$ cat src/rtl/led_matrix_scanner.sv
// Double-buffered ROWS x COLS LED matrix scan driver with per-frame PWM brightness and post-reset hold.
// Optional macro LED_SCAN_GHOST_BLANK_EN blanks the columns on the first cycle of every row dwell.
module led_matrix_scanner #(
   parameter int ROWS       = 8,
   parameter int COLS       = 8,
   parameter int PWM_BITS   = 3,
   parameter int SLOT_LEN   = 128,
   parameter int POR_CYCLES = 4
) (
   input  logic                   system_clk,
   input  logic                   rst,
   input  logic [ROWS*COLS-1:0]   fb_in,
   input  logic                   fb_load,
   input  logic [PWM_BITS-1:0]    brightness,
   output logic                   fb_ready,
   output logic                   frame_start,
   output logic [ROWS-1:0]        row,
   output logic [COLS-1:0]        col
);

   localparam int IDX_W  = $clog2(ROWS);
   localparam int CYC_W  = $clog2(SLOT_LEN);
   localparam int HOLD_W = $clog2(POR_CYCLES + 1);

   localparam logic [IDX_W-1:0]    LAST_ROW  = IDX_W'(ROWS - 1);
   localparam logic [CYC_W-1:0]    LAST_CYC  = CYC_W'(SLOT_LEN - 1);
   localparam logic [PWM_BITS-1:0] LAST_SLOT = {PWM_BITS{1'b1}};
   localparam logic [HOLD_W-1:0]   HOLD_INIT = HOLD_W'(POR_CYCLES);

   typedef enum logic [0:0] {
      HOLD = 1'b0,
      SCAN = 1'b1
   } state_t;

   state_t                 state_r;
   logic [HOLD_W-1:0]      hold_cnt_r;
   logic [IDX_W-1:0]       row_idx_r;
   logic [PWM_BITS-1:0]    slot_r;
   logic [CYC_W-1:0]       cyc_r;
   logic [ROWS*COLS-1:0]   disp_r;
   logic [ROWS*COLS-1:0]   pend_r;
   logic                   valid_r;
   logic [PWM_BITS-1:0]    bright_r;

   logic                   row_end_s;
   logic                   boundary_s;
   logic                   scan_nxt_s;
   logic [IDX_W-1:0]       row_idx_nxt_s;
   logic [PWM_BITS-1:0]    slot_nxt_s;
   logic [CYC_W-1:0]       cyc_nxt_s;
   logic [ROWS*COLS-1:0]   disp_nxt_s;
   logic [PWM_BITS-1:0]    bright_nxt_s;
   logic [COLS-1:0]        row_bits_s;
   logic [ROWS-1:0]        row_nxt_s;
   logic [COLS-1:0]        col_nxt_s;

   // Next scan position; the first SCAN entry counts as a frame boundary
   always_comb begin
      row_end_s     = (cyc_r == LAST_CYC) && (slot_r == LAST_SLOT);
      boundary_s    = 1'b0;
      row_idx_nxt_s = row_idx_r;
      slot_nxt_s    = slot_r;
      cyc_nxt_s     = cyc_r;
      case (state_r)
         HOLD: begin
            row_idx_nxt_s = {IDX_W{1'b0}};
            slot_nxt_s    = {PWM_BITS{1'b0}};
            cyc_nxt_s     = {CYC_W{1'b0}};
            if (hold_cnt_r == {HOLD_W{1'b0}}) begin
               boundary_s = 1'b1;
            end else begin
               boundary_s = 1'b0;
            end
         end
         SCAN: begin
            if (cyc_r == LAST_CYC) begin
               cyc_nxt_s  = {CYC_W{1'b0}};
               slot_nxt_s = slot_r + PWM_BITS'(1);
            end else begin
               cyc_nxt_s  = cyc_r + CYC_W'(1);
            end
            if (row_end_s && (row_idx_r == LAST_ROW)) begin
               row_idx_nxt_s = {IDX_W{1'b0}};
               boundary_s    = 1'b1;
            end else if (row_end_s) begin
               row_idx_nxt_s = row_idx_r + IDX_W'(1);
            end else begin
               row_idx_nxt_s = row_idx_r;
            end
         end
         default: begin
            boundary_s = 1'b0;
         end
      endcase
   end

   // Drive pattern for the position being entered, so the pins change together with the scan state
   always_comb begin
      disp_nxt_s   = (boundary_s && valid_r) ? pend_r : disp_r;
      bright_nxt_s = boundary_s ? brightness : bright_r;
      scan_nxt_s   = (state_r == SCAN) || boundary_s;
      row_bits_s   = {COLS{1'b0}};
      row_nxt_s    = {ROWS{1'b0}};
      for (int r = 0; r < ROWS; r++) begin
         if (row_idx_nxt_s == IDX_W'(r)) begin
            row_bits_s   = disp_nxt_s[r*COLS +: COLS];
            row_nxt_s[r] = scan_nxt_s;
         end else begin
            row_nxt_s[r] = 1'b0;
         end
      end
      if (!scan_nxt_s) begin
         col_nxt_s = {COLS{1'b1}};
`ifdef LED_SCAN_GHOST_BLANK_EN
      end else if ((slot_nxt_s == {PWM_BITS{1'b0}}) && (cyc_nxt_s == {CYC_W{1'b0}})) begin
         col_nxt_s = {COLS{1'b1}};
`endif
      end else if (slot_nxt_s <= bright_nxt_s) begin
         col_nxt_s = ~row_bits_s;
      end else begin
         col_nxt_s = {COLS{1'b1}};
      end
   end

   // Scan FSM, frame buffers and registered pin drive
   always_ff @(posedge system_clk) begin
      if (rst) begin
         state_r     <= HOLD;
         hold_cnt_r  <= HOLD_INIT;
         row_idx_r   <= {IDX_W{1'b0}};
         slot_r      <= {PWM_BITS{1'b0}};
         cyc_r       <= {CYC_W{1'b0}};
         disp_r      <= {(ROWS*COLS){1'b0}};
         pend_r      <= {(ROWS*COLS){1'b0}};
         valid_r     <= 1'b0;
         bright_r    <= {PWM_BITS{1'b0}};
         fb_ready    <= 1'b1;
         frame_start <= 1'b0;
         row         <= {ROWS{1'b0}};
         col         <= {COLS{1'b1}};
      end else begin
         case (state_r)
            HOLD: begin
               if (hold_cnt_r == {HOLD_W{1'b0}}) begin
                  state_r <= SCAN;
               end else begin
                  state_r    <= HOLD;
                  hold_cnt_r <= hold_cnt_r - HOLD_W'(1);
               end
            end
            SCAN:    state_r <= SCAN;
            default: state_r <= HOLD;
         endcase
         row_idx_r <= row_idx_nxt_s;
         slot_r    <= slot_nxt_s;
         cyc_r     <= cyc_nxt_s;
         disp_r    <= disp_nxt_s;
         bright_r  <= bright_nxt_s;
         // fb_ready is the registered complement of valid_r, so a load in the swap cycle is refused
         if (boundary_s && valid_r) begin
            valid_r  <= 1'b0;
            fb_ready <= 1'b1;
         end else if (fb_load && fb_ready) begin
            pend_r   <= fb_in;
            valid_r  <= 1'b1;
            fb_ready <= 1'b0;
         end else begin
            valid_r  <= valid_r;
            fb_ready <= fb_ready;
         end
         frame_start <= boundary_s;
         row         <= row_nxt_s;
         col         <= col_nxt_s;
      end
   end

endmodule

$ cat config.mk
export PLATFORM = asap7
export DESIGN_NAME = led_matrix_scanner
export DESIGN_NICKNAME = d
export VERILOG_FILES = /design/src/rtl/led_matrix_scanner.sv
export SDC_FILE = /design/constraint.sdc
export NUM_CORES = 1
export LEC_CHECK = 0
export ABC_AREA = 1
export BUFFER_PORTS_ARGS = -buffer_cell BUFx2_ASAP7_75t_R
export CORE_MARGIN = 1.2
export CORE_UTILIZATION = 59
export CORNER = BC
export DETAILED_ROUTE_END_ITERATION = 8
export PLACE_DENSITY = 0.81
export SLEW_MARGIN = 20
export SYNTH_ARGS = -nofsm -noshare
export SYNTH_HDL_FRONTEND = slang
export SYNTH_SLANG_ARGS = --single-unit
export TNS_END_PERCENT = 50
$ cat constraint.sdc
# times in ps, capacitances in fF
create_clock -name system_clk -period 770 [get_ports system_clk]
set_input_delay 38.5 -clock system_clk [delete_from_list [all_inputs] [get_ports system_clk]]
set_output_delay 38.5 -clock system_clk [all_outputs]
set_load 2 [all_outputs]
Word-level counts from Yosys, hierarchy flattened. Cells that the tools add are included.

Reduce and logical (&&, ||, !) cells: 19. Bitwise operators: 14. $lt $le $gt $ge: 1. Equality and inequality tests: 10. Add/sub/neg operators: 4. Multiplexer cells: 21.

Operator list (number): 64-bit 2-to-1 mux (1); 8-bit 2-to-1 mux (8); 3-bit == test, second input constant (6); 2-bit OR reduction (9); 7-bit case mux with 2 select lines (1); 1-bit inverter (13); 3-bit 2-to-1 mux (4); 3-bit case mux with 2 select lines (2); 8-bit inverter (1); 7-bit by 1-bit adder with 7-bit output, second input constant (1); 7-bit == test, second input constant (1); 7-bit 2-to-1 mux (1); 3-bit by 1-bit adder with 3-bit output, second input constant (2); 3-bit by 2-bit == test with 1-bit output, second input constant (2); 3-bit logical NOT (2); 1-bit logical AND (4); 1-bit case mux with 2 select lines (2); 2-bit AND reduction (2); 3-bit by 1-bit == test with 1-bit output, second input constant (1); 3-bit less-or-equal comparator (1); 3-bit OR reduction (1); 3-bit by 1-bit subtractor with 3-bit output, second input constant (1); 1-bit 2-to-1 mux (2); 1-bit logical OR (1).

Bits in registers: 167. Word-level logic and storage cells: 89. Input port bits: 70. Output and inout port bits: 18.

Longest topological paths before layout. Gate-level depths: netlist of run 1.

Depth in word-level cells: 16. Depth in mapped cells: 13. Gate-level depth less buffers: 11.

Worst setup path after synthesis of run 1. Ideal clock, no wire load.

Path kind: register to register. From: register cyc_r[4]. To: register pend_r[32]. Data arrival time: 248.3 ps. Cell stages (with the launch flop): 13. Path buffers: 3. Period minus slack after synthesis: 263.5 ps. Required time: 754.8 ps. Setup time: 15.2 ps. Slack: 506.5 ps. Cell sequence: DFFHQNx1 NOR2x1 NAND2x1 NOR2x2 NAND3x1 AOI21x1 NAND2x2 BUFx3 NAND2x2 BUFx6f BUFx3 NAND2x1 OA211x2.

Word-level cells in the longest chain between the ends: 8.

RTL lines: start: declaration (RTL line 39) `logic [CYC_W-1:0] cyc_r;`; start signal: assignment (RTL line 132) `cyc_r <= {CYC_W{1'b0}};`; start signal: assignment (RTL line 156) `cyc_r <= cyc_nxt_s;`; 7-bit == test (RTL line 59) `row_end_s = (cyc_r == LAST_CYC) && (slot_r == LAST_SLOT);`; 1-bit logical AND (RTL line 59); 1-bit logical AND (RTL line 82) `if (row_end_s && (row_idx_r == LAST_ROW)) begin`; 1-bit 2-to-1 mux (RTL line 82); 1-bit case mux with 2 select lines (RTL line 64) `case (state_r)`; 1-bit logical AND (RTL line 160) `if (boundary_s && valid_r) begin`; 1-bit inverter (no source line); 2-bit AND reduction (no source line); end signal: assignment (RTL line 134) `pend_r <= {(ROWS*COLS){1'b0}};`; end signal: assignment (RTL line 164) `pend_r <= fb_in;`; end: declaration (RTL line 41) `logic [ROWS*COLS-1:0] pend_r;`.

Every way passes these cells. A chain may end at the register's enable or synchronous reset.

Worst setup path after layout of run 1.
From: register cyc_r[4]. To: register pend_r[25].

The elaborated chain is that of the path after synthesis.

==> flow_summary.yaml, run 1 <==
synthesis:
  synth_seq_cells: 167
  avgSynthCellArea_um2: 0.137
  yosys-top-cells-area: "DFFHQNx1 43%, AOI21x1 14%, NAND2x1 7.7%"
  synth_warnings: 1
  ys_seq_area_frac: 0.429
  syn_inst: 828
  ys_types: 28
  synth_area_leader_cell: "DFFHQNx1"
  synth_nets: 898
  netlist_area_um2: 113
  synth-main-ff-cell: "DFFHQNx1"
  synth_top_area_frac: 0.429
  synth-async-reset-ratio: 0
sta:
  setup-violations-final: 0
  worst_slack_ps: 341
  fin_tns_setup_ps: 0
  layout_min_cycle_time_ps: 429
  hold_viol: 0
  fmax_mhz: 2330
  rsz0062_at_grt: "false"
  relSlewSlack: 0.352
  maxSlewViolCount: 0
  tightest_slew_ps: 207
  whs_ps: 2.95
  skew_ps: 6.17
  timing.final.crit_share: 0.557
cts:
  tritoncts: "built"
  insertion_delay_ps: 65
  clock-root-buffer: "BUFx4"
  clkTransAtPathRegs_ps: 12
  cts_setup_buffers: 0
  ctsHoldBuffers: 65
  cts_buffer_depth: 2
  cts_made_buffers: 17
  clkSinkCount: 167
  cts_resized: 0
  h-tree-depth: 4
floorplan:
  die_area_um2: 264
  core-area_um2: 186
  start_util: 0.610
  die_width_um: 16.3
  die_h_um: 16.3
  fp-row-count: 50
  io_pins: 88
setup_path:
  worstPathRequired_ps: 825
  start_kind: "flip-flop"
  setup.worst_path.end_class: "flip-flop"
  criticalPathCategory: "flip-flop to flip-flop"
  crit_fanout: 59
  crit_arrival_ps: 484
run_status:
  status: "finished clean"
route:
  drc: 0
  wl_per_cell_um: 1.94
  drt-total-wl_um: 2060
  dr.first_iter.drc_count: 172
  m2Wirelength_um: 784
  drt-vias-per-instance: 7.05
  dr.pass1.iters: 4
  postRouteAntennaNets: 0
  vias: 7463
  m4_length_um: 139
  wl_m3_um: 1060
pwr:
  leakage_nw: 78.4
  p_per_area_nw_per_um2: 7060
  ir_drop_mv: 2.19
global_routing:
  grt_first_pass_wirelength_um: 3330
  track_usage: 0.0960
  grt_max_degree: 81
  grt_pass1_vias: 7165
  grt.overflow.total: 0
job:
  maxCapViolations: 0
finish:
  nets: 1018
  utilization: 0.694
  finalInstanceArea_um2: 129
  final_cell_mix: "167 x DFFHQNx1, 153 x BUFx2, 133 x AOI21x1"
  drive_gt1_frac: 0.363
  mostFrequentLayoutCell: "DFFHQNx1"
  syn2layout_area_growth_pct: 13.7
  antennaDiodeCount: 0
place:
  post_dp_cell_area_um2: 119
  dpl.hpwl_um: 1430
  gp_congestion: 0.570
  io_buffers: 87
  pre_cts_slack_ps: 347
worst_hold_path:
  hp-class: "input port to flip-flop"
## report_power, final
part / internal, mW / switching, mW / total [mW]
clock: 0.191 / 0.123 / 0.314
sequential: 0.378 / 0.0205 / 0.399
combinational: 0.0751 / 0.123 / 0.198
## cells in the mapped netlist, types with 3 or more instances
cell type	instances
DFFHQNx1	167
AOI21x1	133
NAND2x1	100
AO21x1	67
OA211x2	65
OR2x2	56
INVx1	50
NOR2x1	49
BUFx2	39
OAI21x1	20
AND2x2	16
NAND3x1	12
BUFx3	10
AND3x1	9
BUFx4f	6
NAND3x2	6
NAND2x2	4
NOR2x2	3
OA21x2	3
## cells by family after synthesis
logic type | Yosys count | synth area share
AOI/OAI and AO/OA | 290 | 0.281
and+or+nand+nor | 258 | 0.223
DFF | 167 | 0.429
buffers and inverters | 110 | 0.0625
xor gates and xnor gates | 3 | 0.00424
## layout make-up
cell class,count,area [um2]
clock buffers,26,5.25
fillers,882,57.0
flip-flops and latches,167,48.7
clock inverters,4,0.292
well taps,100,2.92
repair buffers,158,11.8
multi-input cells,551,57.6
inverters,53,2.39
## path summary, 6_finish.rpt
path	from	to	slack, ps	cells after the start
worst max-delay path	cyc_r[4]$_SDFF_PP0_	pend_r[25]$_SDFFE_PP0P_	341	10
worst min-delay path	brightness[0]	bright_r[0]$_SDFF_PP0_	3	4
worst min register to register	disp_r[6]$_SDFF_PP0_	disp_r[6]$_SDFF_PP0_	46	2
worst max register to register	cyc_r[4]$_SDFF_PP0_	pend_r[25]$_SDFFE_PP0P_	341	10
## metal layers
metal  part of all wire  up-vias  track usage
M4                0.068       65       0.0236
M2                 0.38     4064        0.215
M3                 0.52      328        0.198
M1                    -     3006            -
M7                    0        -            0
M5                0.035        0       0.0296
M6                    0        0            0
## worst max-delay path, cell delays in order, from the launching register on
cell and delay, ps:
DFFHQNx1 51, NOR2x1 18, NAND2x1 17, NOR2x2 24, NAND3x1 17, AOI21x1 15
NAND2x2 62, NAND2x2 98, BUFx6f 51, NAND2x1 14, OA211x2 21
## sequential cells by signal, summed over array words and instances, names as in the netlist
register / cells
hold_cnt_r: 3
col: 8
frame_start: 1
valid_r: 1
cyc_r: 7
state_r: 1
bright_r: 3
disp_r: 64
fb_ready: 1
slot_r: 3
pend_r: 64
row_idx_r: 3
row: 8
## per-stage QoR
stage / std cells / total power [mW]
after floorplan: 828 / 0.586
after global placement: 964 / 0.595
after detailed placement: 964 / 0.599
after CTS: 1059 / 0.912
after global routing: 1059 / 0.932
final: 1059 / 0.910
No activity file was read; power rests on OpenSTA's default activity.
==> inputs of run 2 (changes only) <==
==> constraint.sdc (replaced) <==
# times in ps, capacitances in fF
create_clock -name system_clk -period 440 [get_ports system_clk]
set_input_delay 22 -clock system_clk [delete_from_list [all_inputs] [get_ports system_clk]]
set_output_delay 22 -clock system_clk [all_outputs]
set_load 2 [all_outputs]
==> run 2 against run 1 <==
Against the previous run: sequential power rose by 75%; via count increased by 5.0%; final cell count grew 7.6%; wire length increased by 4.7%; register-to-register slack worse by 250 ps; critical path depth increased by 1; critical path type unchanged; largest cell class unchanged; largest power group unchanged; highest routed layer unchanged.
==> flow_summary.yaml, run 2 (synthesis results as in run 1) <==
cts:
  cts_made_buffers: 17
  clock-root-buffer: "BUFx4"
  insertion_delay_ps: 63
  clkTransAtPathRegs_ps: 13
  h-tree-depth: 4
  tritoncts: "built"
  clkSinkCount: 167
  cts_buffer_depth: 2
  cts_resized: 0
floorplan:
  core-area_um2: 186
  die_area_um2: 264
  die_h_um: 16.3
  start_util: 0.610
  fp-row-count: 50
  die_width_um: 16.3
  io_pins: 88
sta:
  tightest_slew_ps: 211
  layout_min_cycle_time_ps: 348
  setup-violations-final: 0
  skew_ps: 5.02
  fin_tns_setup_ps: 0
  timing.final.crit_share: 0.792
  fmax_mhz: 2870
  rsz0062_at_grt: "false"
  relSlewSlack: 0.342
  maxSlewViolCount: 0
  hold_viol: 0
global_routing:
  track_usage: 0.100
  grt.overflow.total: 0
  grt_max_degree: 77
  grt_first_pass_wirelength_um: 3490
  grt_pass1_vias: 7600
finish:
  multi_input_area_um2: 57.6
  syn2layout_area_growth_pct: 18.7
  nFillCells: 826
  mostFrequentLayoutCell: "BUFx2"
  antennaDiodeCount: 0
  reg_top3: "disp_r: 64 flops, pend_r: 64 flops"
  final_cells: 1139
  seqCellArea_um2: 48.7
  final_cell_mix: "225 x BUFx2, 167 x DFFHQNx1, 133 x AOI21x1"
  drive_gt1_frac: 0.412
  utilization: 0.724
  nets: 1096
pwr:
  leakage_nw: 81.9
  ir_drop_mv: 3.99
  p_per_area_nw_per_um2: 11800
setup_path:
  crit_slowest_cell: "DFFHQNx1"
  worstPathRequired_ps: 496
  crit_arrival_ps: 405
  crit_fanout: 76
  setup.worst_path.end_class: "flip-flop"
  cp_cell_sequence: "NOR2x1, NAND2x1, NOR2x2, NAND3x1, AOI21x1, BUFx3, AO21x1, AOI21x1, NOR2x1, NAND2x1, OAI21x1"
  slowest_delay_ps: 51
  criticalPathCategory: "flip-flop to flip-flop"
  start_kind: "flip-flop"
route:
  m2Wirelength_um: 813
  wl_m3_um: 1130
  postRouteAntennaNets: 0
  m4_length_um: 136
  dr.first_iter.drc_count: 169
  drt-total-wl_um: 2150
  dr.pass1.iters: 4
  vias: 7835
  wl_per_cell_um: 1.89
  drt-vias-per-instance: 6.88
  drc: 0
place:
  gp_congestion: 0.589
  io_buffers: 87
  placed_cells: 970
  dpl.hpwl_um: 1450
run_status:
  status: "finished clean"
worst_hold_path:
  hp-class: "input port to flip-flop"
job:
  maxCapViolations: 0
==> run 2: path summary, 6_finish.rpt <==
| check | from | to | slack (ps) | cells after the start |
|---|---|---|---|---|
| hold / removal | fb_in[7] | pend_r[7]$_SDFFE_PP0P_ | 2 | 4 |
| hold reg to reg | hold_cnt_r[2]$_SDFFE_PP1P_ | hold_cnt_r[2]$_SDFFE_PP1P_ | 46 | 2 |
| setup / recovery | cyc_r[4]$_SDFF_PP0_ | col[2]$_SDFF_PP1_ | 92 | 11 |
| setup reg to reg | cyc_r[4]$_SDFF_PP0_ | col[2]$_SDFF_PP1_ | 92 | 11 |
==> run 2: routing by layer <==
metal	global-route usage	share of wire
M4	0.0274	0.063
M2	0.219	0.38
M5	0.0282	0.034
M7	0	0
M3	0.210	0.52
M6	0	0
==> run 2: power by group <==
group          total, mW  internal [mW]  switching [mW]
Sequential         0.697          0.662          0.0352
Combinational      0.361          0.140           0.220
Clock              0.535          0.310           0.225
==> run 2: area by class of cell <==
cell class / count / share of cell area
Multi-Input combinational cell: 551 / 0.428
Inverter: 53 / 0.0178
Clock inverter: 7 / 0.00477
Timing Repair Buffer: 236 / 0.130
Tap cell: 100 / 0.0217
Sequential cell: 167 / 0.362
Clock buffer: 25 / 0.0357
==> run 2: metrics by stage <==
step	area (um2)	hold slack [ps]	total power [mW]	setup slack [ps]
floorplan	113	33.1	1.03	177
global route	135	0.0421	1.63	83.5
detailed placement	119	44.5	1.05	103
CTS	134	0.476	1.59	107
finish	135	2.38	1.59	91.6
global placement	119	44.4	1.04	114
==> run 2: critical path: cells and delay by family, from the launching register on <==
family	cells	cell delay [ps]
AOI/OAI and AO/OA	4	88
buffers and inverters	1	47
DFF	1	51
and+or+nand+nor	6	104
==> run 2: timing repair <==
item                      in CTS  in global routing
hold buffers                 134                  3
hold endpoints to repair      69                  3
setup buffers                  0                  0
==> inputs of run 3 (changes only) <==
==> constraint.sdc (replaced) <==
# times in ps, capacitances in fF
create_clock -name system_clk -period 330 [get_ports system_clk]
set_input_delay 16.5 -clock system_clk [delete_from_list [all_inputs] [get_ports system_clk]]
set_output_delay 16.5 -clock system_clk [all_outputs]
set_load 2 [all_outputs]
==> run 3 against run 2 <==
Against the previous run: wire length increased by 8.1%; setup slack got worse by 62 ps; global-route usage increased by 0.90 points; maximum frequency increased by 16%; first-iteration DRC count increased by 41%; sequential cell count unchanged; utilization increased by 3.0 points; non-clock buffer count increased by 70; clock power increased by 40%; clock skew increased by 3.2 ps; final area increased by 4.1%; register-to-register slack got worse by 62 ps; highest routed layer unchanged.
==> flow_summary.yaml, run 3 (synthesis results as in run 1) <==
place:
  gp_congestion: 0.592
  io_buffers: 87
  dpl.hpwl_um: 1500
finish:
  nets: 1166
  syn2layout_area_growth_pct: 23.6
  utilization: 0.754
  seqCellArea_um2: 48.7
  antennaDiodeCount: 0
  mostFrequentLayoutCell: "BUFx2"
  multi_input_area_um2: 57.6
  final_cell_mix: "294 x BUFx2, 167 x DFFHQNx1, 133 x AOI21x1"
  reg_top3: "disp_r: 64 flops, pend_r: 64 flops"
  nFillCells: 822
  drive_gt1_frac: 0.449
global_routing:
  track_usage: 0.109
  grt.overflow.total: 0
  grt_max_degree: 78
  grt_first_pass_wirelength_um: 3770
  grt_pass1_vias: 8065
route:
  drt-vias-per-instance: 6.75
  wl_m3_um: 1250
  m4_length_um: 163
  routed.top_layer: "M5"
  wl_per_cell_um: 1.93
  dr.pass1.iters: 3
  postRouteAntennaNets: 0
  m2Wirelength_um: 834
  dr.first_iter.drc_count: 239
  vias: 8157
  drc: 0
  drt-total-wl_um: 2330
floorplan:
  io_pins: 88
  die_area_um2: 264
  fp-row-count: 50
  die_width_um: 16.3
  start_util: 0.610
  core-area_um2: 186
  die_h_um: 16.3
cts:
  clkTransAtPathRegs_ps: 13
  h-tree-depth: 4
  tritoncts: "built"
  insertion_delay_ps: 66
  clock-root-buffer: "BUFx4"
  cts_made_buffers: 17
  cts_resized: 0
  clkSinkCount: 167
  cts_buffer_depth: 2
pwr:
  leakage_nw: 86.0
  p_per_area_nw_per_um2: 15900
  ir_drop_mv: 6.75
setup_path:
  reg2reg_to: "pend_r[26]$_SDFFE_PP0P_"
  crit_arrival_ps: 355
  setup.worst_path.end_class: "flip-flop"
  rr_worst_depth: 11
  ff2ff_setup_slack_ps: 29
  crit_fanout: 19
  reg2reg_from: "cyc_r[0]$_SDFF_PP0_"
  start_kind: "flip-flop"
  worstPathRequired_ps: 384
  criticalPathCategory: "flip-flop to flip-flop"
sta:
  rsz0062_at_grt: "false"
  fmax_mhz: 3330
  tightest_slew_ps: 193
  hold_viol: 0
  fin_tns_setup_ps: 0
  setup-violations-final: 0
  skew_ps: 8.20
  layout_min_cycle_time_ps: 301
  timing.final.crit_share: 0.911
  relSlewSlack: 0.396
  maxSlewViolCount: 0
  whs_ps: 3.08
worst_hold_path:
  min_path_cells: 5
  hold-path-endpoint: "bright_r[1]$_SDFF_PP0_"
  hp-class: "input port to flip-flop"
  hold_start: "brightness[1]"
job:
  maxCapViolations: 0
run_status:
  status: "finished clean"
==> run 3: where the power goes <==
| group | internal (mW) | switching, mW | total [mW] |
|---|---|---|---|
| clock network | 0.463 | 0.288 | 0.751 |
| logic | 0.229 | 0.311 | 0.540 |
| registers | 0.883 | 0.0483 | 0.931 |
| total | 1.58 | 0.647 | 2.22 |
==> run 3: repair_timing <==
| item | CTS | global route |
|---|---|---|
| endpoints found under the hold margin | 71 | 1 |
| hold buffers | 202 | 1 |
| setup buffers | 0 | 0 |
==> run 3: worst max path at each step <==
stage,from,endpoint,slack [ps]
2_1_floorplan,cyc_r[4]$_SDFF_PP0_,pend_r[32]$_SDFFE_PP0P_,67
3_3_place_gp,cyc_r[4]$_SDFF_PP0_,pend_r[20]$_SDFFE_PP0P_,47
3_5_place_dp,slot_r[0]$_SDFF_PP0_,col[0]$_SDFF_PP1_,42
4_1_cts,cyc_r[4]$_SDFF_PP0_,pend_r[14]$_SDFFE_PP0P_,33
5_1_grt,cyc_r[0]$_SDFF_PP0_,pend_r[26]$_SDFFE_PP0P_,17
6_report,cyc_r[0]$_SDFF_PP0_,pend_r[26]$_SDFFE_PP0P_,29
==> run 3: layout make-up <==
class | count | area share
Sequential cell | 167 | 0.347
Inverter | 53 | 0.0171
Clock buffer | 28 | 0.0390
Timing Repair Buffer | 306 | 0.163
Clock inverter | 3 | 0.00177
Multi-Input combinational cell | 551 | 0.411
Tap cell | 100 | 0.0208
==> run 3: worst max-delay path, cell delays in order (launching register included) <==
cell and delay, ps:
DFFHQNx1 48, NOR2x2 19, NAND2x2 19, NOR2x2 22, NAND3x1 17, AOI21x1 23
NAND2x2 19, NAND2x2 32, BUFx3 38, NAND2x1 13, OA211x2 20, BUFx2 13
==> run 3: through the flow <==
| stage | setup slack (ps) | area (um2) | total power [mW] | std cells |
|---|---|---|---|---|
| finish | 29.3 | 140 | 2.22 | 1208 |
| global route | 17.2 | 140 | 2.27 | 1208 |
| CTS | 33.5 | 140 | 2.22 | 1207 |
| detailed placement | 42.0 | 120 | 1.41 | 974 |
| global placement | 47.3 | 120 | 1.40 | 974 |
| floorplan | 66.5 | 113 | 1.37 | 828 |
==> run 3: per-layer routing <==
layer	GRT usage	vias up
M7	0	-
M6	0	0
M5	0.0328	0
M4	0.0243	64
M3	0.238	376
M2	0.231	4412
M1	-	3305
